## src/rtl/conv_relu_pool_1d_pkg.sv

```systemverilog
// Shared helpers for the conv/ReLU/pool stage: accumulator sizing, pool mode codes, log2.
package crp_pkg;

  localparam logic POOL_MAX = 1'b0;
  localparam logic POOL_AVG = 1'b1;

  function automatic int log2c(input int v);
    int r;
    r = 0;
    for (int i = 0; i < 31; i++) begin
      if ((1 << i) < v) r = i + 1;
    end
    return r;
  endfunction

  // One extra bit beyond the TAPS-way product sum leaves room for the bias.
  function automatic int acc_width(input int wd, input int wk, input int taps);
    return wd + wk + log2c(taps) + 1;
  endfunction

endpackage

```

## src/rtl/conv_relu_pool_1d_pool.sv

```systemverilog
// Pool unit: groups POOL_SIZE ReLU results into a max or a truncating average.
// Define CRP_SAT_EN to clamp the pooled value into [0, 2^(OUT_W-1)-1].
module crp_pool
  import crp_pkg::*;
#(
  parameter int ACC_W     = 28,
  parameter int POOL_SIZE = 4,
  parameter int OUT_W     = ACC_W
) (
  input  logic                    clk,
  input  logic                    rst,
  input  logic                    i_valid,
  input  logic                    i_start,
  input  logic                    i_mode,
  input  logic signed [ACC_W-1:0] i_data,
  output logic [OUT_W-1:0]        o_data,
  output logic                    o_flag
);
  localparam int LOG2P = log2c(POOL_SIZE);
  localparam int SUM_W = ACC_W + LOG2P;

  logic [LOG2P-1:0]        r_cnt;
  logic signed [SUM_W-1:0] r_acc;

  logic [LOG2P-1:0]        w_cnt;
  logic signed [SUM_W-1:0] w_in;
  logic signed [SUM_W-1:0] w_next;
  logic signed [ACC_W-1:0] w_pooled;
  logic [OUT_W-1:0]        w_out;

`ifdef CRP_SAT_EN
  localparam logic signed [ACC_W-1:0] SAT_MAX = {{(ACC_W-OUT_W+1){1'b0}}, {(OUT_W-1){1'b1}}};
`endif

  // A first result of a new frame restarts the group, dropping any partial one.
  always_comb begin
    w_cnt = i_start ? '0 : r_cnt;
    w_in  = SUM_W'(i_data);
    if (w_cnt == '0) begin
      w_next = w_in;
    end else if (i_mode == POOL_AVG) begin
      w_next = r_acc + w_in;
    end else begin
      w_next = (w_in > r_acc) ? w_in : r_acc;
    end
    w_pooled = (i_mode == POOL_AVG) ? w_next[SUM_W-1:LOG2P] : w_next[ACC_W-1:0];
`ifdef CRP_SAT_EN
    if (w_pooled[ACC_W-1]) begin
      w_out = '0;
    end else if (w_pooled > SAT_MAX) begin
      w_out = SAT_MAX[OUT_W-1:0];
    end else begin
      w_out = w_pooled[OUT_W-1:0];
    end
`else
    w_out = w_pooled;
`endif
  end

  always_ff @(posedge clk) begin
    if (rst) begin
      r_cnt  <= '0;
      r_acc  <= '0;
      o_data <= '0;
      o_flag <= 1'b0;
    end else begin
      o_flag <= 1'b0;
      if (i_valid) begin
        if (w_cnt == LOG2P'(POOL_SIZE - 1)) begin
          o_data <= w_out;
          o_flag <= 1'b1;
          r_cnt  <= '0;
        end else begin
          r_acc <= w_next;
          r_cnt <= w_cnt + 1'b1;
        end
      end
    end
  end

endmodule

```

## src/rtl/conv_relu_pool_1d.sv

```systemverilog
// Streaming TAPS-tap conv + bias + ReLU + POOL_SIZE pool, restartable per frame via sof_i.
// Define CRP_SAT_EN for a WIDTH_DATA-wide clamped output instead of the full ACC_W result.
module conv_relu_pool_1d
  import crp_pkg::*;
#(
  parameter int WIDTH_DATA   = 16,
  parameter int WIDTH_KERNEL = 8,
  parameter int TAPS         = 5,
  parameter int POOL_SIZE    = 4,
  localparam int ACC_W       = acc_width(WIDTH_DATA, WIDTH_KERNEL, TAPS),
`ifdef CRP_SAT_EN
  localparam int OUT_W       = WIDTH_DATA
`else
  localparam int OUT_W       = ACC_W
`endif
) (
  input  logic                         clk,
  input  logic                         rst,
  input  logic                         valid_i,
  input  logic                         sof_i,
  input  logic [WIDTH_DATA-1:0]        data_i,
  input  logic [TAPS*WIDTH_KERNEL-1:0] kernel_i,
  input  logic [WIDTH_KERNEL-1:0]      bias_i,
  input  logic                         pool_mode_i,
  output logic [OUT_W-1:0]             data_o,
  output logic                         flag_o
);
  localparam int PROD_W = WIDTH_DATA + WIDTH_KERNEL;
  localparam int FILL_W = log2c(TAPS + 1);

  if (TAPS < 2 || TAPS > 16) begin : g_bad_taps
    $error("conv_relu_pool_1d: TAPS must be 2..16");
  end
  if (POOL_SIZE < 2 || POOL_SIZE > 16 || (POOL_SIZE & (POOL_SIZE - 1)) != 0) begin : g_bad_pool
    $error("conv_relu_pool_1d: POOL_SIZE must be a power of two in 2..16");
  end

  logic signed [WIDTH_DATA-1:0]   r_win [TAPS];
  logic [FILL_W-1:0]              r_fill;
  logic                           r_needSof;
  logic                           r_firstOp;
  logic [TAPS*WIDTH_KERNEL-1:0]   r_kernel;
  logic signed [WIDTH_KERNEL-1:0] r_bias;
  logic                           r_poolMode;

  logic                           r_v0, r_tag0, r_mode0;
  logic signed [WIDTH_KERNEL-1:0] r_bias0;
  logic                           r_v1, r_tag1, r_mode1;
  logic signed [WIDTH_KERNEL-1:0] r_bias1;
  logic signed [PROD_W-1:0]       r_prod [TAPS];
  logic                           r_v2, r_tag2, r_mode2;
  logic signed [ACC_W-1:0]        r_sum;
  logic                           r_v3, r_tag3, r_mode3;
  logic signed [ACC_W-1:0]        r_relu;

  logic                           w_sof;
  logic [FILL_W-1:0]              w_fillNext;
  logic                           w_issue;
  logic signed [ACC_W-1:0]        w_sum;

  // The very first accepted sample after reset opens a frame even without sof_i.
  always_comb begin
    w_sof = valid_i && (sof_i || r_needSof);
    if (w_sof) begin
      w_fillNext = FILL_W'(1);
    end else if (r_fill == FILL_W'(TAPS)) begin
      w_fillNext = r_fill;
    end else begin
      w_fillNext = r_fill + 1'b1;
    end
    w_issue = valid_i && (w_fillNext == FILL_W'(TAPS));
  end

  always_comb begin
    w_sum = ACC_W'(r_bias1);
    for (int k = 0; k < TAPS; k++) begin
      w_sum = w_sum + ACC_W'(r_prod[k]);
    end
  end

  // Bias, mode and frame tag travel with each op so a new frame cannot corrupt old ones.
  always_ff @(posedge clk) begin
    if (rst) begin
      for (int i = 0; i < TAPS; i++) begin
        r_win[i]  <= '0;
        r_prod[i] <= '0;
      end
      r_fill     <= '0;
      r_needSof  <= 1'b1;
      r_firstOp  <= 1'b0;
      r_kernel   <= '0;
      r_bias     <= '0;
      r_poolMode <= POOL_MAX;
      {r_v0, r_tag0, r_mode0, r_bias0} <= '0;
      {r_v1, r_tag1, r_mode1, r_bias1} <= '0;
      {r_v2, r_tag2, r_mode2, r_sum}   <= '0;
      {r_v3, r_tag3, r_mode3, r_relu}  <= '0;
    end else begin
      if (valid_i) begin
        r_win[0] <= data_i;
        for (int i = 1; i < TAPS; i++) r_win[i] <= r_win[i-1];
        r_fill    <= w_fillNext;
        r_needSof <= 1'b0;
      end
      if (w_sof) begin
        r_kernel   <= kernel_i;
        r_bias     <= bias_i;
        r_poolMode <= pool_mode_i;
        r_firstOp  <= 1'b1;
      end else if (w_issue) begin
        r_firstOp <= 1'b0;
      end

      r_v0 <= w_issue;
      if (w_issue) begin
        r_tag0  <= r_firstOp;
        r_mode0 <= r_poolMode;
        r_bias0 <= r_bias;
      end

      r_v1 <= r_v0;
      if (r_v0) begin
        r_tag1  <= r_tag0;
        r_mode1 <= r_mode0;
        r_bias1 <= r_bias0;
        for (int k = 0; k < TAPS; k++) begin
          r_prod[k] <= PROD_W'($signed(r_kernel[k*WIDTH_KERNEL +: WIDTH_KERNEL]))
                     * PROD_W'(r_win[TAPS-1-k]);
        end
      end

      r_v2 <= r_v1;
      if (r_v1) begin
        r_tag2  <= r_tag1;
        r_mode2 <= r_mode1;
        r_sum   <= w_sum;
      end

      r_v3 <= r_v2;
      if (r_v2) begin
        r_tag3  <= r_tag2;
        r_mode3 <= r_mode2;
        r_relu  <= r_sum[ACC_W-1] ? '0 : r_sum;
      end
    end
  end

  crp_pool #(
    .ACC_W    (ACC_W),
    .POOL_SIZE(POOL_SIZE),
    .OUT_W    (OUT_W)
  ) u_pool (
    .clk    (clk),
    .rst    (rst),
    .i_valid(r_v3),
    .i_start(r_tag3),
    .i_mode (r_mode3),
    .i_data (r_relu),
    .o_data (data_o),
    .o_flag (flag_o)
  );

endmodule
```

## config.mk

```make
export PLATFORM = ihp-sg13g2
export DESIGN_NAME = conv_relu_pool_1d
export DESIGN_NICKNAME = d
export VERILOG_FILES = /design/src/rtl/conv_relu_pool_1d_pkg.sv /design/src/rtl/conv_relu_pool_1d_pool.sv /design/src/rtl/conv_relu_pool_1d.sv
export SDC_FILE = /design/constraint.sdc
export NUM_CORES = 2
export LEC_CHECK = 0
export BUFFER_PORTS_ARGS = -buffer_cell sg13g2_buf_2
export CAP_MARGIN = 40
export CORE_MARGIN = 20
export CORE_UTILIZATION = 50
export DETAILED_ROUTE_END_ITERATION = 6
export PLACE_DENSITY = 0.63
export RECOVER_POWER = 50
export SYNTH_ARGS = -nofsm -noshare
export SYNTH_HDL_FRONTEND = slang
export SYNTH_SLANG_ARGS = --single-unit
```

## constraint.sdc

```tcl
create_clock -name clk -period 5.3 [get_ports clk]
set_input_delay 1.06 -clock clk [delete_from_list [all_inputs] [get_ports clk]]
set_output_delay 1.06 -clock clk [all_outputs]
set_load 0.02 [all_outputs]
```

==> qor.yml <==
finish:
  drive_gt1_share_pct: 2.33
  ff_latch_area_sq_um: 19400
  fin_cells: 8574
  nNetsFinal: 8636
  fillers: 11800
  multiInputGateArea_sq_um: 66900
  fin_util_pct: 51.4
  synthToLayoutAreaGrowth_pct: 1.28
setup_path:
  slowest_delay_ns: 0.42
  cp-start-kind: "flip-flop"
  worstRegToRegCells: 30
  crit_start: "r_kernel[26]"
  required_ns: 5.47
  worstPathArrival_ns: 4.95
  cp-end-kind: "flip-flop"
  worstReg2RegStart: "r_kernel[26]"
  worstSetupPathType: "flip-flop to flip-flop"
  critPathMaxFanout: 8
  cp_slowest_cell: "a221oi_1"
  cpMostUsedCell: "o21ai_1"
synth:
  yosys_register_bits: 397
  synth_warnings: 1
  ys_types: 42
  synth_seq_area_share_pct: 20.0
  synth.most_common_cell: "nand2_1"
  yosysTopAreaCellShare_pct: 20.0
  synthTopCellsByArea: "dfrbpq_1 20%, xnor2_1 14%, nand2_1 11%"
  synth_area_sq_um: 97200
  synth_area_leader_cell: "dfrbpq_1"
  synth_cells: 8464
  synth-main-ff-cell: "dfrbpq_1"
  synthTopCellsByCount: "1,439 x nand2_1, 960 x xnor2_1, 844 x nor2_1"
  avgSynthCellArea_sq_um: 11.5
grt:
  grt_pass1_vias: 49700
  grt_util_all_layers_pct: 11.1
  grt_max_degree: 9
  grt_overflow_total: 0
  grt_antenna_before_repair: 2
  grt_pass1_wl_microns: 318000
sta:
  final_max_slew_viol_count: 0
  layout_setup_ws_ns: 0.528
  layout_min_cycle_time_ns: 4.77
  tns_ns: 0
  fmax_mhz: 210
  fin_crit_sh_pct: 90.0
  drv_fanout: 0
  rsz0062_at_grt: "no"
  skew_ns: 0.0121
  setup_viol: 0
  hold_viol: 0
  hold_slack_ns: 0.291
  worst_pin_slew_ns: 1.29
  slew_headroom_pct: 48.6
detailed_routing:
  via_per_inst: 6.11
  ant_nets: 0
  vias: 52300
  drc: 0
  avgRoutedWirePerCell_microns: 24.0
  drtPass1Iterations: 5
  finalWirelength_microns: 206000
  drt_iter0_markers: 2777
clock_network:
  cts_tree: "built"
  clock_path_buffers: 3
  cts_resized: 0
  cts_setup_buffers: 0
  cts_max_level: 3
  cts-root-buf: "buf_16"
  cts_made_buffers: 59
  cts_hold_buffers: 0
  cts.reportedPaths.clkPinSlew_ns: 0.03
  clock_latency_ns: 0.31
  numClockSinks: 397
floorplanning:
  start_util_pct: 50.7
  die_w_microns: 481
  die_h_microns: 481
  ios: 98
  fp-row-count: 115
  core_area_sq_um: 192000
  die_area_sq_um: 231000
  well_tap_count: 0
min_path:
  hold_depth: 2
  hold_start: "u_pool.o_data[0]"
  min_path_type: "flip-flop to flip-flop"
flow_run:
  maxCapViolations: 0
place:
  place_inst: 8502
  routabilityCongestion: 0.483
  hpwl_microns: 169000
  io_buffer_count: 97
  dp_slack_ns: 0.489
status:
  outcome: "finished clean"
pwr:
  power_density_nw_per_um2: 78.7
  ir_drop_v: 0.00912
  p_leak_nw: 6130
worst max-delay path, delay by kind of cell (launching register included):
family / cells / cell delay (ns)
xor+xnor: 3 / 0.39
flops: 1 / 0.24
compound gates: 14 / 2.27
buf+inv: 3 / 0.49
simple gates: 10 / 1.23
area by class of cell:
type,instances,area share (%)
multi-input cells,6816,68.0
flip-flops and latches,397,19.8
repair buffers,655,4.96
clock buffers,65,3.00
tie cells,397,2.93
inverters,241,1.34
clock inverters,2,0.0129
diodes,1,0.00553
kinds of logic (layout without fill, tap and decap cells):
family / count (synthesis) / in the layout / share of synthesized area, %
other cells: 1 / 398 / 0.00747
xor+xnor: 1258 / 1258 / 18.8
simple gates: 3525 / 3525 / 29.4
mux: 38 / 38 / 0.730
buf+inv: 1250 / 963 / 11.1
flops: 397 / 397 / 20.0
compound gates: 1995 / 1995 / 20.0
metal layers:
layer	wire length, microns	global-route usage [%]
Metal5	75	0
Metal3	89100	17.9
Metal2	107000	27.5
Metal4	9200	0.0520
per-stage QoR:
| step | total power [mW] | instance area [sq um] |
|---|---|---|
| global route | 7.99 | 98400 |
| detailed placement | 4.99 | 95500 |
| CTS | 7.77 | 98500 |
| global placement | 4.98 | 95500 |
| finish | 7.74 | 98400 |
| floorplan | 4.82 | 100000 |
worst paths after layout:
| kind | end | slack [ns] |
|---|---|---|
| max | r_prod[0][94] | 0.53 |
| min | u_pool.o_data[0] | 0.29 |
| max reg2reg | r_prod[0][94] | 0.53 |
| min reg2reg | u_pool.o_data[0] | 0.29 |
flip-flops by register name, summed over array words and instances (netlist names), 27 cells and up:
register and count:
r_prod 120, r_win 80, r_kernel 40, u_pool.r_acc 30, u_pool.o_data 28, r_relu 27, r_sum 27
cell usage in the layout, fill, tap and decap left out, types with 19 or more instances in the layout:
master,synthesis,layout
a21oi_2,19,19
or2_1,169,169
a21oi_1,772,772
nor2b_1,181,181
and2_1,174,174
xor2_1,298,298
a21o_1,106,106
buf_1,689,586
and3_1,30,30
o21ai_1,822,822
dfrbpq_1,397,397
or3_1,20,20
nor3_1,115,115
buf_2,161,69
a22oi_1,191,191
xnor2_1,960,960
nor4_1,22,22
tiehi,1,397
nand3_1,135,135
nand2_1,1439,1441
nand4_1,78,78
nor2_1,844,844
mux2_1,37,37
inv_1,238,239
nand2_2,24,22
buf_16,9,65
a221oi_1,84,84
nand2b_1,221,222
nand3b_1,43,43
power breakdown:
group          internal [mW]  total [mW]  switching, mW
clock                   1.78        2.78          0.995
sequential              4.10        4.14         0.0359
combinational          0.281       0.826          0.543
Power figures use the tool's default switching activity.
